This run uses the IHP SG13G2 PDK with a modified .lib file. The gates' delay, capacitance and power values were changed, so the results differ from those of the original IHP SG13G2. The other PDK files (.lef, .gds, wire RC) are unchanged.

--- src/rtl/rggen_apb_requester.sv ---
// APB4 initiator: one valid/ready command becomes one APB transfer plus one valid/ready response.
// Latency: accept N, SETUP N+1, ACCESS N+2.., response one cycle after pready or timeout.
// Backpressure: one command outstanding; o_cmd_ready is low from accept until the response is consumed.
module rggen_apb_requester #(
    parameter int ADDRESS_WIDTH  = 16,
    parameter int BUS_WIDTH      = 32,
    parameter int TIMEOUT_CYCLES = 64
) (
    input  logic                     i_clk,
    input  logic                     i_rst,
    input  logic                     i_cmd_valid,
    output logic                     o_cmd_ready,
    input  logic                     i_cmd_write,
    input  logic [ADDRESS_WIDTH-1:0] i_cmd_address,
    input  logic [BUS_WIDTH-1:0]     i_cmd_write_data,
    input  logic [BUS_WIDTH/8-1:0]   i_cmd_strobe,
    output logic                     o_rsp_valid,
    input  logic                     i_rsp_ready,
    output logic [BUS_WIDTH-1:0]     o_rsp_read_data,
    output logic                     o_rsp_error,
    output logic                     o_rsp_timeout,
    output logic                     o_psel,
    output logic                     o_penable,
    output logic                     o_pwrite,
    output logic [ADDRESS_WIDTH-1:0] o_paddr,
    output logic [BUS_WIDTH-1:0]     o_pwdata,
    output logic [BUS_WIDTH/8-1:0]   o_pstrb,
    input  logic                     i_pready,
    input  logic                     i_pslverr,
    input  logic [BUS_WIDTH-1:0]     i_prdata
);
    localparam int STRB_WIDTH   = BUS_WIDTH / 8;
    localparam int LSB          = $clog2(STRB_WIDTH);
    localparam int COUNT_WIDTH  = (TIMEOUT_CYCLES > 2) ? $clog2(TIMEOUT_CYCLES) : 1;
    localparam int TIMEOUT_LAST = (TIMEOUT_CYCLES > 0) ? TIMEOUT_CYCLES - 1 : 0;
    localparam logic [ADDRESS_WIDTH-1:0] ADDR_MASK = ~(ADDRESS_WIDTH'((1 << LSB) - 1));

    localparam logic [1:0] IDLE     = 2'd0;
    localparam logic [1:0] SETUP    = 2'd1;
    localparam logic [1:0] ACCESS   = 2'd2;
    localparam logic [1:0] RESPONSE = 2'd3;

    logic [1:0]               state;
    logic                     write;
    logic [ADDRESS_WIDTH-1:0] address;
    logic [BUS_WIDTH-1:0]     write_data;
    logic [STRB_WIDTH-1:0]    strobe;
    logic [BUS_WIDTH-1:0]     read_data;
    logic                     error;
    logic                     timeout;
    logic [COUNT_WIDTH-1:0]   count;
    logic                     timeout_hit;
    logic                     run;
    logic                     bus_active;

    // TIMEOUT_CYCLES == 0 disables the abort path entirely
    assign timeout_hit = (TIMEOUT_CYCLES != 0) && (count == COUNT_WIDTH'(TIMEOUT_LAST));

    always_ff @(posedge i_clk) begin
        if (i_rst) begin
            state      <= IDLE;
            write      <= 1'b0;
            address    <= '0;
            write_data <= '0;
            strobe     <= '0;
            read_data  <= '0;
            error      <= 1'b0;
            timeout    <= 1'b0;
            count      <= '0;
        end else begin
            case (state)
                IDLE: begin
                    if (i_cmd_valid) begin
                        write      <= i_cmd_write;
                        address    <= i_cmd_address & ADDR_MASK;
                        write_data <= i_cmd_write_data;
                        strobe     <= i_cmd_write ? i_cmd_strobe : '0;
                        state      <= SETUP;
                    end
                end
                SETUP: begin
                    count <= '0;
                    state <= ACCESS;
                end
                ACCESS: begin
                    // pready wins over a timeout landing in the same cycle
                    if (i_pready) begin
                        read_data <= write ? '0 : i_prdata;
                        error     <= i_pslverr;
                        timeout   <= 1'b0;
                        state     <= RESPONSE;
                    end else if (timeout_hit) begin
                        read_data <= '0;
                        error     <= 1'b1;
                        timeout   <= 1'b1;
                        state     <= RESPONSE;
                    end else begin
                        count <= count + COUNT_WIDTH'(1);
                    end
                end
                RESPONSE: begin
                    if (i_rsp_ready) begin
                        state <= IDLE;
                    end
                end
                default: state <= IDLE;
            endcase
        end
    end

    // Outputs are forced low combinationally so they read 0 for the whole reset window
    assign run        = !i_rst;
    assign bus_active = run && ((state == SETUP) || (state == ACCESS));

    assign o_cmd_ready     = run && (state == IDLE);
    assign o_psel          = bus_active;
    assign o_penable       = run && (state == ACCESS);
    assign o_pwrite        = bus_active && write;
    assign o_paddr         = bus_active ? address : '0;
    assign o_pwdata        = bus_active ? write_data : '0;
    assign o_pstrb         = bus_active ? strobe : '0;
    assign o_rsp_valid     = run && (state == RESPONSE);
    assign o_rsp_read_data = o_rsp_valid ? read_data : '0;
    assign o_rsp_error     = o_rsp_valid && error;
    assign o_rsp_timeout   = o_rsp_valid && timeout;

    a_penable_psel: assert property (@(posedge i_clk) disable iff (i_rst)
        o_penable |-> o_psel);
    a_apb_stable: assert property (@(posedge i_clk) disable iff (i_rst)
        o_penable |-> ($past(o_psel) && $stable({o_paddr, o_pwrite, o_pwdata, o_pstrb})));
    a_no_psel_in_rsp: assert property (@(posedge i_clk) disable iff (i_rst)
        o_rsp_valid |-> !o_psel);
endmodule

--- config.mk ---
export PLATFORM = ihp-sg13g2
export DESIGN_NAME = rggen_apb_requester
export DESIGN_NICKNAME = d
export VERILOG_FILES = /design/src/rtl/rggen_apb_requester.sv
export SDC_FILE = /design/constraint.sdc
export NUM_CORES = 1
export LEC_CHECK = 0
export ABC_AREA = 1
export BUFFER_PORTS_ARGS = -buffer_cell sg13g2_buf_4
export CORE_MARGIN = 35
export CORE_UTILIZATION = 44
export CTS_CLUSTER_SIZE = 7
export DETAILED_ROUTE_END_ITERATION = 8
export GPL_TIMING_DRIVEN = 0
export LIB_FILES = /design/modified/sg13g2_stdcell_typ_1p20V_25C.lib
export PLACE_DENSITY = 0.68
export REMOVE_ABC_BUFFERS = 1
export SYNTH_ARGS = -nofsm -noshare
export SYNTH_HDL_FRONTEND = slang
export SYNTH_SLANG_ARGS = --single-unit
export TNS_END_PERCENT = 30
--- constraint.sdc ---
create_clock -name i_clk -period 0.8 [get_ports i_clk]
set_input_delay 0.04 -clock i_clk [delete_from_list [all_inputs] [get_ports i_clk]]
set_output_delay 0.04 -clock i_clk [all_outputs]
set_load 0.01 [all_outputs]
--- ihp-sg13g2_excerpts/config.mk ---
# Some lines of ihp-sg13g2/config.mk
# A value set with ?= is a default, which the design's own settings replace.
export DONT_USE_CELLS += \
sg13g2_lgcp_1 \
sg13g2_sighold \
sg13g2_slgcp_1 \
sg13g2_dfrbp_2
export IO_PLACER_V ?= Metal2
export IO_PLACER_H ?= Metal3
export MIN_ROUTING_LAYER    ?= Metal2
export MAX_ROUTING_LAYER    ?= Metal5
--- ihp-sg13g2_excerpts/tech.lef ---
# Some lines of ihp-sg13g2/lef/sg13g2_tech.lef
LAYER Metal2
  TYPE ROUTING ;
  DIRECTION VERTICAL ;
  PITCH 0.48 ;
  WIDTH 0.20 ;
END Metal2
LAYER Metal3
  TYPE ROUTING ;
  DIRECTION HORIZONTAL ;
  PITCH 0.42 ;
  WIDTH 0.20 ;
END Metal3
LAYER Metal4
  TYPE ROUTING ;
  DIRECTION VERTICAL ;
  PITCH 0.48 ;
  WIDTH 0.20 ;
END Metal4
LAYER Metal5
  TYPE ROUTING ;
  DIRECTION HORIZONTAL ;
  PITCH 0.42 ;
  WIDTH 0.20 ;
END Metal5
# Some lines of ihp-sg13g2/lef/sg13g2_stdcell.lef
SITE CoreSite
  CLASS CORE ;
  SIZE 0.48 BY 3.78 ;
END CoreSite
--- ihp-sg13g2_excerpts/setRC.tcl ---
# Some lines of ihp-sg13g2/setRC.tcl
# kohm/um and pF/um, for estimates until the routed wires are extracted.
set_layer_rc -layer Metal2 -resistance 2.53519E-03 -capacitance 1.69121E-04
set_layer_rc -layer Metal3 -resistance 1.54329E-03 -capacitance 1.82832E-04
set_layer_rc -layer Metal4 -resistance 6.31424E-04 -capacitance 1.66454E-04
set_layer_rc -layer Metal5 -resistance 6.84051E-04 -capacitance 8.57431E-05
set_wire_rc -signal -resistance 2.07259E-03 -capacitance 1.73072E-04
set_wire_rc -clock -resistance 2.48603E-03 -capacitance 1.44812E-04
--- ihp-sg13g2_excerpts/modified/cells.lib ---
/* modified .lib: these are not the original PDK's values */
/* Excerpt of the modified library that the flow read. It holds, for a selection of cell families,
   the type with the most instances after synthesis of the first run. It also covers part of the
   worst setup path after synthesis of the first run. Delay tables are given for some arcs of that
   path, cut to the rows and columns near its slews and loads. Further tables are examples, with
   their first few index points only. Everything else is left out. */
/* /design/modified/sg13g2_stdcell_typ_1p20V_25C.lib (modified) */
library (sg13g2_stdcell_typ_1p20V_25C) {
  delay_model : table_lookup;
  capacitive_load_unit (1,pf);
  leakage_power_unit : "1pW";
  time_unit : "1ns";
  voltage_unit : "1V";
  input_threshold_pct_fall : 50;
  input_threshold_pct_rise : 50;
  nom_voltage : 1.2;
  output_threshold_pct_fall : 50;
  output_threshold_pct_rise : 50;
  slew_lower_threshold_pct_fall : 20;
  slew_lower_threshold_pct_rise : 20;
  slew_upper_threshold_pct_fall : 80;
  slew_upper_threshold_pct_rise : 80;
  power_lut_template (POWER_7x7ds1) {
    variable_1 : input_transition_time;
    variable_2 : total_output_net_capacitance;
  }
  lu_table_template (TIMING_DELAY_7x7ds1) {
    variable_1 : input_net_transition;
    variable_2 : total_output_net_capacitance;
  }
  power_lut_template (passive_POWER_7x1ds1) {
    variable_1 : input_transition_time;
  }
  cell (sg13g2_a21oi_1) {
    area : 9.072;
    cell_leakage_power : 202.624;
    pin (Y) {
      direction : "output";
      function : "!((A1*A2)+B1)";
      internal_power () {
        related_pin : "B1";
        rise_power (POWER_7x7ds1) {
          index_1 ("0.0186, 0.0966, 0.174");
          index_2 ("0.001, 0.0234");
          values ( \
            "0.00156539, 0.00187772", \
            "0.0015239, 0.00170401", \
            "0.0016314, 0.00165057" \
          );
        }
      }
    }
    pin (A1) {
      direction : "input";
      capacitance : 0.0022303;
    }
    pin (A2) {
      direction : "input";
      capacitance : 0.00225662;
    }
    pin (B1) {
      direction : "input";
      capacitance : 0.00212993;
    }
  }
  cell (sg13g2_a21oi_2) {
    area : 14.5152;
    pin (Y) {
      direction : "output";
      function : "!((A1*A2)+B1)";
      timing () {
        related_pin : "A1";
        timing_sense : negative_unate;
        timing_type : combinational;
        cell_rise (TIMING_DELAY_7x7ds1) {
          index_1 ("0.0186, 0.0966");
          index_2 ("0.001, 0.0468");
          values ( \
            "0.0367127, 0.153527", \
            "0.0578762, 0.181368" \
          );
        }
      }
    }
    pin (A1) {
      direction : "input";
      capacitance : 0.00430165;
    }
    pin (A2) {
      direction : "input";
      capacitance : 0.00449941;
    }
    pin (B1) {
      direction : "input";
      capacitance : 0.00417368;
    }
  }
  cell (sg13g2_and2_1) {
    area : 9.072;
    cell_leakage_power : 154.123;
    pin (X) {
      direction : "output";
      function : "(A*B)";
      internal_power () {
        related_pin : "B";
        rise_power (POWER_7x7ds1) {
          index_1 ("0.0186, 0.0966");
          index_2 ("0.001, 0.0234, 0.039");
          values ( \
            "0.00611864, 0.00643377, 0.00643561", \
            "0.0059256, 0.0062077, 0.00628313" \
          );
        }
      }
    }
    pin (A) {
      direction : "input";
      capacitance : 0.00256799;
    }
    pin (B) {
      direction : "input";
      capacitance : 0.00256148;
    }
  }
  cell (sg13g2_and3_2) {
    area : 12.7008;
    pin (X) {
      direction : "output";
      function : "(A*B*C)";
      timing () {
        related_pin : "A";
        timing_sense : positive_unate;
        timing_type : combinational;
        cell_rise (TIMING_DELAY_7x7ds1) {
          index_1 ("0.0186, 0.0966");
          index_2 ("0.001, 0.0468");
          values ( \
            "0.0560295, 0.10032", \
            "0.073343, 0.117967" \
          );
        }
      }
    }
    pin (A) {
      direction : "input";
      capacitance : 0.00258;
    }
    pin (B) {
      direction : "input";
      capacitance : 0.0025492;
    }
    pin (C) {
      direction : "input";
      capacitance : 0.00255312;
    }
  }
  cell (sg13g2_buf_1) {
    area : 7.2576;
    cell_leakage_power : 184.229;
    pin (X) {
      direction : "output";
      function : "A";
    }
    pin (A) {
      direction : "input";
      capacitance : 0.00203705;
    }
  }
  cell (sg13g2_buf_8) {
    area : 23.5872;
    pin (X) {
      direction : "output";
      function : "A";
      timing () {
        related_pin : "A";
        timing_sense : positive_unate;
        timing_type : combinational;
        cell_fall (TIMING_DELAY_7x7ds1) {
          index_1 ("0.0186, 0.0966");
          index_2 ("0.001, 0.1872, 0.312");
          values ( \
            "0.0535847, 0.109296, 0.139657", \
            "0.0851683, 0.141908, 0.17232" \
          );
        }
      }
    }
    pin (A) {
      direction : "input";
      capacitance : 0.0077092;
    }
  }
  cell (sg13g2_dfrbpq_1) {
    area : 48.9888;
    cell_leakage_power : 556.462;
    pin (Q) {
      direction : "output";
      function : "IQ";
      timing () {
        related_pin : "CLK";
        timing_sense : non_unate;
        timing_type : rising_edge;
        cell_rise (TIMING_DELAY_7x7ds1) {
          index_1 ("0.0186, 0.0966, 0.174");
          index_2 ("0.001, 0.0234");
          values ( \
            "0.0984766, 0.13958", \
            "0.122146, 0.163612", \
            "0.138318, 0.179707" \
          );
        }
      }
    }
    pin (CLK) {
      direction : "input";
      capacitance : 0.0026035;
      internal_power () {
        rise_power (passive_POWER_7x1ds1) {
          index_1 ("0.0186, 0.0966, 0.174");
          values ( \
            "0.0107154, 0.0103407, 0.0103663" \
          );
        }
      }
    }
    pin (D) {
      direction : "input";
      capacitance : 0.00133444;
    }
    pin (RESET_B) {
      direction : "input";
      capacitance : 0.00478146;
    }
    ff (IQ,IQN) {
      clear : "RESET_B'";
      clocked_on : "CLK";
      next_state : "D";
    }
  }
  cell (sg13g2_inv_1) {
    area : 5.4432;
    cell_leakage_power : 104.585;
    pin (Y) {
      direction : "output";
      function : "!(A)";
    }
    pin (A) {
      direction : "input";
      capacitance : 0.00301082;
    }
  }
  cell (sg13g2_inv_8) {
    area : 18.144;
    pin (Y) {
      direction : "output";
      function : "!(A)";
      timing () {
        related_pin : "A";
        timing_sense : negative_unate;
        timing_type : combinational;
        cell_rise (TIMING_DELAY_7x7ds1) {
          index_1 ("0.0186, 0.0966");
          index_2 ("0.001, 0.1872, 0.312");
          values ( \
            "0.00849248, 0.0440065, 0.0666016", \
            "0.0156258, 0.0660478, 0.089557" \
          );
        }
      }
    }
    pin (A) {
      direction : "input";
      capacitance : 0.0235732;
    }
  }
  cell (sg13g2_nand2_1) {
    area : 7.2576;
    cell_leakage_power : 92.62;
    pin (Y) {
      direction : "output";
      function : "!(A*B)";
    }
    pin (A) {
      direction : "input";
      capacitance : 0.00282821;
    }
    pin (B) {
      direction : "input";
      capacitance : 0.00291856;
    }
  }
  cell (sg13g2_nand2_2) {
    area : 10.8864;
    pin (Y) {
      direction : "output";
      function : "!(A*B)";
      timing () {
        related_pin : "A";
        timing_sense : negative_unate;
        timing_type : combinational;
        cell_fall (TIMING_DELAY_7x7ds1) {
          index_1 ("0.0186, 0.0966, 0.174");
          index_2 ("0.001, 0.0468, 0.078");
          values ( \
            "0.0197089, 0.0912258, 0.138439", \
            "0.0345516, 0.120618, 0.168406", \
            "0.0429262, 0.146149, 0.196867" \
          );
        }
      }
    }
    pin (A) {
      direction : "input";
      capacitance : 0.00547979;
    }
    pin (B) {
      direction : "input";
      capacitance : 0.00559887;
    }
  }
  cell (sg13g2_nor2_1) {
    area : 7.2576;
    cell_leakage_power : 79.6066;
    pin (Y) {
      direction : "output";
      function : "!(A+B)";
      timing () {
        related_pin : "A";
        timing_sense : negative_unate;
        timing_type : combinational;
        cell_rise (TIMING_DELAY_7x7ds1) {
          index_1 ("0.0186, 0.0966, 0.174");
          index_2 ("0.001, 0.0234");
          values ( \
            "0.039431, 0.162542", \
            "0.061674, 0.191798", \
            "0.0737599, 0.217324" \
          );
        }
      }
    }
    pin (A) {
      direction : "input";
      capacitance : 0.00234132;
    }
    pin (B) {
      direction : "input";
      capacitance : 0.00224768;
    }
  }
  cell (sg13g2_o21ai_1) {
    area : 9.072;
    cell_leakage_power : 117.775;
    pin (Y) {
      direction : "output";
      function : "!((A1+A2)*B1)";
      timing () {
        related_pin : "A1";
        timing_sense : negative_unate;
        timing_type : combinational;
        cell_rise (TIMING_DELAY_7x7ds1) {
          index_1 ("0.0186, 0.0966, 0.174");
          index_2 ("0.001, 0.0234");
          values ( \
            "0.0387681, 0.129704", \
            "0.055302, 0.148499", \
            "0.0660527, 0.164584" \
          );
        }
      }
    }
    pin (A1) {
      direction : "input";
      capacitance : 0.00316926;
    }
    pin (A2) {
      direction : "input";
      capacitance : 0.00314016;
    }
    pin (B1) {
      direction : "input";
      capacitance : 0.00301705;
    }
  }
  cell (sg13g2_tiehi) {
    area : 7.2576;
    cell_leakage_power : 80.7119;
    pin (L_HI) {
      direction : "output";
      function : "1";
    }
  }
}
# results with the modified .lib
---- Cells and area after synthesis of the first run, for the excerpt's cell types ----
instances and area
  library cell                   count  area of all instances (um2)
  dfrbpq_1                       93     4556.0
  and2_1                         69     626.0
  inv_1                          65     353.8
  nand2_1                        59     428.2
  nor2_1                         57     413.7
  a21oi_1                        53     480.8
  o21ai_1                        53     480.8
  nand2_2                        31     337.5
  a21oi_2                        29     420.9
  buf_1                          17     123.4
  buf_8                          4      94.3
  inv_8                          1      18.1
  and3_2                         1      12.7
  tiehi                          1      7.3
  types not in the excerpt (14)  45     602.2
  total                          578    8955.7

---- Cell delays on the worst setup path before layout of the first run ----
Ideal clock, no wire load.
launch
  kind .................................... flip-flop to flip-flop
  launch clock arrival .................... 0.0000 ns
arcs
  library cell  timing arc  edges       input transition (ns)  fanout  load capacitance (pF)  cell delay (ns)  arrival at the output (ns)
  dfrbpq_1      CLK->Q      rise->rise  0.0000                 4       0.0119                 0.1128           0.1128
  and3_2        A->X        rise->rise  0.0372                 3       0.0089                 0.0679           0.1807
  nand4_1       A->Y        rise->fall  0.0227                 2       0.0056                 0.0676           0.2483
  nand2_1       A->Y        fall->rise  0.0703                 1       0.0056                 0.0374           0.2856
  nand2_2       A->Y        rise->fall  0.0304                 1       0.0076                 0.0325           0.3182
  buf_8         A->X        fall->fall  0.0286                 8       0.0570                 0.0745           0.3926
  inv_8         A->Y        fall->rise  0.0314                 5       0.0525                 0.0202           0.4128
  buf_16        A->X        rise->rise  0.0188                 10      0.0557                 0.0569           0.4697
  nand2_2       A->Y        rise->fall  0.0236                 1       0.0043                 0.0259           0.4956
  a21oi_2       A1->Y       fall->rise  0.0190                 1       0.0013                 0.0376           0.5333
at the end point
  arrival ................................. 0.5333 ns
  data required time ...................... 0.7228 ns
  slack ................................... 0.1895 ns

# results with the modified .lib
==> key figures, run 1 <==
Final layout
  – Area Growth Syn to Fin: 75.28%
  – Utilization after layout: 78.73%
  – NumNets Final: 1088
  – Final Cell Area: 0.01570 sq mm
  – Most frequent cells in the layout: 142 x buf_4, 93 x tiehi, 89 x dfrbpq_1, 89 x dlygate4sd3_1
  – N_diodes: 0
  – Commonest non-fill, non-tap cell in the layout: buf_4
  – Post-Layout Cell Count: 998
  – Share of post-route cells with drive strength above 1: 36.67%
  – Fill cells: 763

STA
  – Hold Slack: 42.44 ps
  – Final min period: 950.0 ps
  – Worst setup margin: -150.0 ps
  – Slew Viols, Final: 0
  – RSZ-0062 raised after global routing: true
  – Slew margin rel.: 92.49%
  – Max-fanout violation count: 1
  – Worst slew pin tran: 188.3 ps
  – Worst Clk Skew: 3.449 ps
  – Setup TNS: -7377 ps
  – F_max: 1.053 GHz
  – Fin crit share: 118.8%
  – Final setup viols: 108
  – Final hold violation count: 0

Floorplan
  – Width of the die: 212.7 um
  – N_taps: 0
  – FP Rows: 37
  – Initial Utilization: 44.92%
  – Io pins: 182
  – Die area: 0.04523 sq mm
  – Height of the die: 212.7 um
  – Core area: 0.01994 sq mm

Global routing
  – Number of global-route vias before repair: 5377
  – All-layer global routing usage: 7.875%
  – First-pass GRT wire length: 40.03 mm
  – Overflow after GRT: 0
  – Initial antenna violation count: 0
  – Largest net degree at the start of global routing: 17

Clock network
  – CTS clk-pin slew, worst paths: 20 ps
  – Root Driver: buf_8
  – Clock latency on the worst-skew pair: 230 ps
  – TritonCTS Sinks: 93
  – Clk buf depth: 2
  – Total CTS buffers: 17
  – CTS tree: built
  – H-tree depth: 4

Outcome
  – Status: finished, violations left
  – Violations in the final reports: max-fanout violations, negative setup slack

Power and ir drop
  – Flop pwr share: 49.6%
  – Clock power share: 30.3%
  – Logic pwr share: 20.2%
  – Internal power: 11.05 mW
  – Sw frac: 20.17%
  – Leakage: 658.5 nW
  – Power Density: 881.6 mW/mm^2
  – Net switching power: 2.792 mW
  – Power, Total: 13.84 mW
  – IR drop worst, VDD: 0.02727 V

Synth
  – Top FF cell, synth: dfrbpq_1
  – Cell Area, Synth: 0.008956 sq mm
  – Top cell type's share of synthesized area: 50.87%
  – Seq cells post-synth: 93
  – Mapped Avg Cell Area: 15.49 sq um
  – Post-Syn Instances: 578
  – Seq/Total Area, Yosys: 50.87%
  – Area contributors post-synth: dfrbpq_1 51%, and2_1 7.0%, a21oi_1 5.4%, o21ai_1 5.4%, nand2_1 4.8%
  – Largest area contributor in the netlist: dfrbpq_1
  – Synth unique cells: 28
  – YS warnings: 1

Critical path
  – Reg2reg setup slack: -30 ps
  – Startpoint types: register
  – Critical Path Sink Type: primary output
  – Worst Path Class, Setup: reg2out
  – WP data arrival: 910 ps
  – Req. time, crit path: 760 ps
  – Critical-path maximum fanout: 8

Placed design
  – Post-DP Area: 0.01207 sq mm
  – DP Worst Slack: -723.6 ps
  – Placed insts: 869
  – # port buffers: 177
  – HPWL Detailed: 20.42 mm
  – GPL Wtd Cong: 0.5806

Run
  – # Max-Cap Violations: 0

Route
  – First drt pass iteration count: 4
  – Initial DRC count: 326
  – DRC Markers: 0
  – DR vias/cell: 5.224
  – Via count: 5214
  – Drt wl/cell: 29.00 um
  – Post-route ant nets: 0
  – Metal4 wire length: 668 um
  – Metal2 wire length: 14.97 mm
  – Routed wire length: 28.94 mm
  – Routed wl Metal3: 13.30 mm

Hold path
  – HP Class: in2reg
logic make-up after synthesis:
kind of cell           after synthesis  synth area share, %
AND/OR/NAND/NOR                    233                22.10
buffers and inverters              111                10.94
flip-flops                          93                50.87
AO/OA/AOI/OAI                      139                15.92
other                                2               0.1621
worst max-delay path, cell delays in order (launching register included):
cell and delay (ps):
dfrbpq_2 120, inv_4 20, nor2_2 80, inv_2 30, nand2_2 20, nand2_2 50
buf_2 90, buf_4 90, nor2_1 80, buf_4 110
repair_timing:
item                                    CTS  global route
pin swaps                                 8            10
endpoints found under the hold margin    87             0
hold buffers                             89             0
endpoints found under the setup margin  139           153
resized for setup                       101           110
setup buffers                            16             8
power by group through the flow:
stage / registers, mW / logic (mW) / clock network, mW
after global placement: 6.87 / 1.56 / 0
after detailed placement: 6.89 / 1.75 / 0
after CTS: 6.85 / 2.36 / 4.25
after global routing: 6.88 / 3.00 / 4.41
final: 6.86 / 2.79 / 4.19
after floorplan: 6.86 / 0.848 / 0
Yosys cell counts, types with 3 or more instances:
cell	instances
a21oi_1	53
a21oi_2	29
a22oi_1	4
and2_1	69
buf_1	17
buf_16	3
buf_2	8
buf_4	12
buf_8	4
dfrbpq_1	93
inv_1	65
nand2_1	59
nand2_2	31
nor2_1	57
nor2_2	3
nor2b_1	5
o21ai_1	53
flip-flops by register name (all words and copies together), names as in the netlist:
register,flops
read_data,32
count,6
address,14
state,2
write,1
error,1
write_data,32
strobe,4
timeout,1
final timing paths:
check,startpoint,endpoint,depth (start not counted)
worst max-delay path,state[1],o_pwdata[16],9
worst min-delay path,i_rst,count[0],4
worst max register to register,count[0],count[4],10
worst min register to register,address[15],address[15],2
layer usage:
metal	global-route usage (%)	share of wire, %
Metal3	13.22	46
Metal4	0	2.3
Metal2	18.83	52
Metal5	0	0
final cells by class:
class	instances	area, sq um	area share [%]
inverter	67	391.9	2.497
timing repair buffer	351	5712	36.38
sequential	93	4563	29.07
tie	95	689.5	4.392
multi-input combinational	372	3576	22.78
clock inverter	3	16.33	0.1040
clock buffer	17	749.3	4.773
(Power assumes the default switching activity.)
==> inputs of run 2 (changes only) <==
==> constraint.sdc (replaced) <==
create_clock -name i_clk -period 0.8 [get_ports i_clk]
set_input_delay 0.12 -clock i_clk [delete_from_list [all_inputs] [get_ports i_clk]]
set_output_delay 0.12 -clock i_clk [all_outputs]
set_load 0.01 [all_outputs]
# results with the modified .lib
==> run 2 against run 1 <==
The run still ends with max-fanout violations, negative setup slack unresolved. Die area unchanged. Wire length decreased by 12%. Critical path depth decreased by 1. Worst hold slack got worse by 22 ps. Largest cell class unchanged. Worst setup slack got worse by 46 ps. Global-route usage decreased by 0.68 points. Clock skew increased by 0.84 ps.
==> key figures, run 2 (synthesis results as in run 1) <==
Critical path
  – Req. time, crit path: 680 ps
  – FF-to-FF Start: count[1]
  – RR Endpoint: read_data[18]
  – Critical Path Sink Type: primary output
  – WP data arrival: 880 ps
  – Slowest CP cell: dfrbpq_2
  – Worst Path Class, Setup: reg2out
  – Most used cell, CP: buf_8
  – Worst R2R Path Depth: 11
  – Critical-path maximum fanout: 8
  – CP max stage delay: 120 ps
  – CP cell instances: inv_4, buf_1, nor3_2, buf_2, buf_8, buf_16, and2_1, buf_8
  – Startpoint types: register
  – Reg2reg setup slack: -80 ps

Final layout
  – Most frequent cells in the layout: 118 x buf_4, 93 x tiehi, 89 x dfrbpq_1
  – Post-Layout Cell Count: 907
  – Commonest non-fill, non-tap cell in the layout: buf_4
  – Top flop regs: read_data (32), write_data (32), address (14)
  – Final Cell Area: 0.01464 sq mm
  – Area Growth Syn to Fin: 63.47%
  – N_diodes: 0
  – NumNets Final: 997
  – Share of post-route cells with drive strength above 1: 41.01%

Clock network
  – Root Driver: buf_8
  – Clk buf depth: 2
  – CTS clk-pin slew, worst paths: 20 ps
  – H-tree depth: 4
  – Clock latency on the worst-skew pair: 230 ps
  – TritonCTS Sinks: 93
  – Total CTS buffers: 17
  – CTS tree: built

Floorplan
  – Io pins: 182
  – Die area: 0.04523 sq mm
  – N_taps: 0
  – Core area: 0.01994 sq mm
  – Height of the die: 212.7 um
  – FP Rows: 37
  – Initial Utilization: 44.92%
  – Width of the die: 212.7 um

Power and ir drop
  – IR drop worst, VDD: 0.01932 V
  – Leakage: 703.4 nW
  – Power Density: 930.3 mW/mm^2

STA
  – Slew Viols, Final: 0
  – Final setup viols: 107
  – Max-fanout violation count: 1
  – Slew margin rel.: 92.43%
  – Worst Clk Skew: 4.288 ps
  – Worst setup margin: -196.4 ps
  – F_max: 1.004 GHz
  – RSZ-0062 raised after global routing: true
  – Final min period: 996.4 ps
  – Fin crit share: 124.5%
  – Final hold violation count: 0
  – Worst slew pin tran: 189.8 ps

Placed design
  – Placed insts: 869
  – GPL Wtd Cong: 0.5806
  – Post-DP Area: 0.01207 sq mm
  – # port buffers: 177
  – HPWL Detailed: 20.42 mm

Run
  – # Max-Cap Violations: 0

Global routing
  – Initial antenna violation count: 0
  – Overflow after GRT: 0
  – Number of global-route vias before repair: 4794
  – All-layer global routing usage: 7.191%
  – Largest net degree at the start of global routing: 17
  – First-pass GRT wire length: 36.09 mm

Route
  – First drt pass iteration count: 4
  – DR vias/cell: 5.026
  – DRC Markers: 0
  – Via count: 4559
  – Drt wl/cell: 28.06 um
  – Routed wire length: 25.45 mm
  – Initial DRC count: 230
  – Post-route ant nets: 0

Hold path
  – WHS Path Cells: 3
  – Hold_sp: i_cmd_write_data[20]
  – HP Class: in2reg
  – Hold endpoint: write_data[20]

Outcome
  – Status: finished, violations left
  – Violations in the final reports: max-fanout violations, negative setup slack
==> run 2: report_power, final <==
part	switching [mW]	internal, mW	total (mW)
clock network	1.35	2.83	4.18
registers	0.106	6.75	6.86
logic	1.24	1.35	2.59
total	2.69	10.9	13.6
==> run 2: layout make-up <==
cell class	instances	area [sq um]
multi-input cells	372	3627
flip-flops and latches	93	4563
tie cells	95	689.5
inverters	67	393.7
clock inverters	3	16.33
fillers	877	5298
repair buffers	260	4601
clock buffers	17	749.3
==> run 2: worst max-delay path by stage <==
stage	start	end	slack (ps)	cells after the start
finish	state[1]	o_rsp_read_data[13]	-200	8
global route	state[1]	o_rsp_read_data[4]	-260	8
CTS	state[1]	o_pwdata[8]	-210	10
detailed placement	i_rst	o_pwdata[8]	-880	13
global placement	i_rst	o_rsp_valid	-1580	3
floorplan	state[1]	o_rsp_error	-460	4
==> run 2: layer usage <==
metal   GRT usage [%]  vias up  wire (um)
Metal2          16.21     2069      12800
Metal3          12.85       44      12380
Metal5              0        -          0
Metal1              -     2446          -
Metal4              0        0        265
==> run 2: critical path, delay by kind of cell (launching register included) <==
kind	cells	cell delay [ps]
buffers and inverters	6	370
and+or+nand+nor	2	150
DFF	1	120
==> run 2: repair_timing <==
action / 4_1_cts / 5_1_grt
hold buffers: 0 / 5
hold endpoints to repair: 0 / 4
setup buffers: 10 / 6
gates resized for setup: 121 / 124
pin swaps: 8 / 11
setup endpoints to repair: 148 / 152
==> run 2: metrics by stage <==
stage                     util (%)  total power, mW  setup WS, ps  setup TNS (ps)  hold WS (ps)
after floorplan                  -            7.703        -463.7          -54650         154.7
after global placement       58.18            8.431         -1577         -175290         171.8
after detailed placement     60.54            8.642        -883.6          -78090         174.0
after CTS                    68.14            13.21        -214.7          -18010        0.6774
after global routing         73.43            14.10        -258.7          -21620     -0.006162
final                        73.43            13.62        -196.4          -14820         20.18
==> inputs of run 3 (changes only) <==
CTS_BUF_LIST = sg13g2_buf_4   (was not set)
clock period = 1.3 ns   (was 0.8 ns; I/O delays follow)
# results with the modified .lib
==> run 3 against run 2 <==
Die area did not move. Combinational power fell by 58%. Worst setup slack better by 310 ps. Critical path type is now in2out. Clock-buffer cell count unchanged. Total power decreased by 53%. Wire length down 5.8%. The flow finishes with violations (max-fanout violations). Critical path depth rose by 2. Non-clock buffer count fell by 21. Flip-flop and latch count unchanged. Worst hold slack gained 60 ps.
==> key figures, run 3 (synthesis results as in run 1) <==
Power and ir drop
  – IR drop worst, VDD: 0.006919 V
  – Power, Total: 6.358 mW
  – Logic pwr share: 17.3%
  – Leakage: 761.6 nW
  – Net switching power: 1.302 mW
  – Sw frac: 20.47%
  – Internal power: 5.056 mW
  – Flop pwr share: 66.0%
  – Power Density: 513.2 mW/mm^2
  – Clock power share: 16.8%

Clock network
  – Clk buf depth: 2
  – H-tree depth: 4
  – Clock latency on the worst-skew pair: 240 ps
  – Root Driver: buf_4
  – CTS tree: built
  – TritonCTS Sinks: 93
  – Total CTS buffers: 17
  – Post-CTS Setup Bufs: 0
  – CTS clk-pin slew, worst paths: 40 ps

Global routing
  – All-layer global routing usage: 6.983%
  – First-pass GRT wire length: 35.11 mm
  – Largest net degree at the start of global routing: 17
  – Initial antenna violation count: 0
  – Number of global-route vias before repair: 4696
  – Overflow after GRT: 0

STA
  – RSZ-0062 raised after global routing: false
  – Slew margin rel.: 92.14%
  – Final min period: 1191 ps
  – Max-fanout violation count: 1
  – Final setup viols: 0
  – Worst slew pin tran: 197.1 ps
  – Slew Viols, Final: 0
  – Final hold violation count: 0
  – Worst Clk Skew: 8.037 ps
  – Fin crit share: 91.61%
  – F_max: 0.8397 GHz
  – Hold Slack: 80.24 ps

Final layout
  – Fill cells: 1089
  – Final Cell Area: 0.01239 sq mm
  – NumNets Final: 976
  – Area Growth Syn to Fin: 38.35%
  – N_diodes: 0
  – Most frequent cells in the layout: 200 x buf_4, 93 x dfrbpq_1, 93 x tiehi
  – Commonest non-fill, non-tap cell in the layout: buf_4
  – Share of post-route cells with drive strength above 1: 30.81%
  – Top flop regs: read_data (32), write_data (32), address (14)
  – Utilization after layout: 62.14%

Route
  – DRC Markers: 0
  – Post-route ant nets: 0
  – Via count: 4413
  – Routed wire length: 23.98 mm
  – DR vias/cell: 4.981
  – Initial DRC count: 144
  – First drt pass iteration count: 4
  – Drt wl/cell: 27.06 um

Outcome
  – Violations in the final reports: max-fanout violations
  – Status: finished, violations left

Placed design
  – HPWL Detailed: 20.42 mm
  – Post-DP Area: 0.01207 sq mm
  – # port buffers: 177
  – GPL Wtd Cong: 0.5806

Floorplan
  – Die area: 0.04523 sq mm
  – FP Rows: 37
  – N_taps: 0
  – Io pins: 182
  – Width of the die: 212.7 um
  – Height of the die: 212.7 um
  – Core area: 0.01994 sq mm
  – Initial Utilization: 44.92%

Critical path
  – Startpoint types: input port
  – Worst Path Class, Setup: in2out
  – Reg2reg setup slack: 190 ps
  – WP data arrival: 1000 ps
  – Critical Path Sink Type: primary output
  – FF-to-FF Start: count[0]
  – Worst R2R Path Depth: 11
  – Req. time, crit path: 1110 ps
  – Critical-path maximum fanout: 8
  – RR Endpoint: read_data[31]

Hold path
  – WHS Path Cells: 2
  – Hold_sp: i_rst
  – HP Class: in2reg
  – Hold endpoint: read_data[21]

Run
  – # Max-Cap Violations: 0
## run 3: worst max-delay path by stage
stage              from  slack, ps       endpoint  cells after the start
2_1_floorplan     i_rst       -100    o_rsp_error                      3
3_3_place_gp      i_rst      -1230    o_rsp_valid                      3
3_5_place_dp      i_rst       -530    o_pwdata[8]                     13
4_1_cts        count[0]         10  read_data[12]                     12
5_1_grt        state[1]          3    o_pwdata[8]                     10
6_report          i_rst        110   o_pwdata[24]                     10
## run 3: timing repair
action / CTS / global route
gates resized for setup: 16 / 4
hold buffers: 0 / 0
pin swaps: 0 / 1
setup endpoints to repair: 98 / 24
## run 3: power by group through the flow
stage / Combinational, mW / Clock (mW) / Sequential [mW]
after floorplan: 0.522 / 0 / 4.22
after global placement: 0.958 / 0 / 4.23
after detailed placement: 1.08 / 0 / 4.24
after CTS: 1.10 / 1.10 / 4.20
after global routing: 1.23 / 1.19 / 4.21
final: 1.10 / 1.07 / 4.20
## run 3: worst max-delay path, cell delays in order
cell and delay [ps]:
buf_4 70, buf_4 90, inv_2 40, buf_8 70
buf_4 90, nand2_2 50, buf_1 80, buf_1 130
nor2_1 80, buf_4 100
## run 3: stage by stage
| step | setup slack, ps | cells | TNS, ps |
|---|---|---|---|
| after global routing | 2.645 | 886 | 0 |
| final | 109.1 | 886 | 0 |
| after floorplan | -101.1 | 627 | -1673 |
| after detailed placement | -533.6 | 869 | -23960 |
| after global placement | -1227 | 804 | -106590 |
| after CTS | 13.94 | 887 | 0 |
## run 3: final cells by class
cell class / instances / area (sq um) / area share (%)
Clock buffer: 17 / 246.8 / 1.992
Clock inverter: 3 / 16.33 / 0.1318
Timing Repair Buffer: 239 / 3084 / 24.89
Multi-Input combinational cell: 372 / 3417 / 27.57
Sequential cell: 93 / 4556 / 36.77
Tie cell: 95 / 689.5 / 5.565
Inverter: 67 / 381.0 / 3.075
## run 3: routing by layer
layer	wire length, um	part of all wire (%)	up-vias	track usage (%)
Metal3	12110	50	37	12.69
Metal5	0	0	-	0
Metal2	11710	49	1977	15.48
Metal1	-	-	2399	-
Metal4	158	0.66	0	0
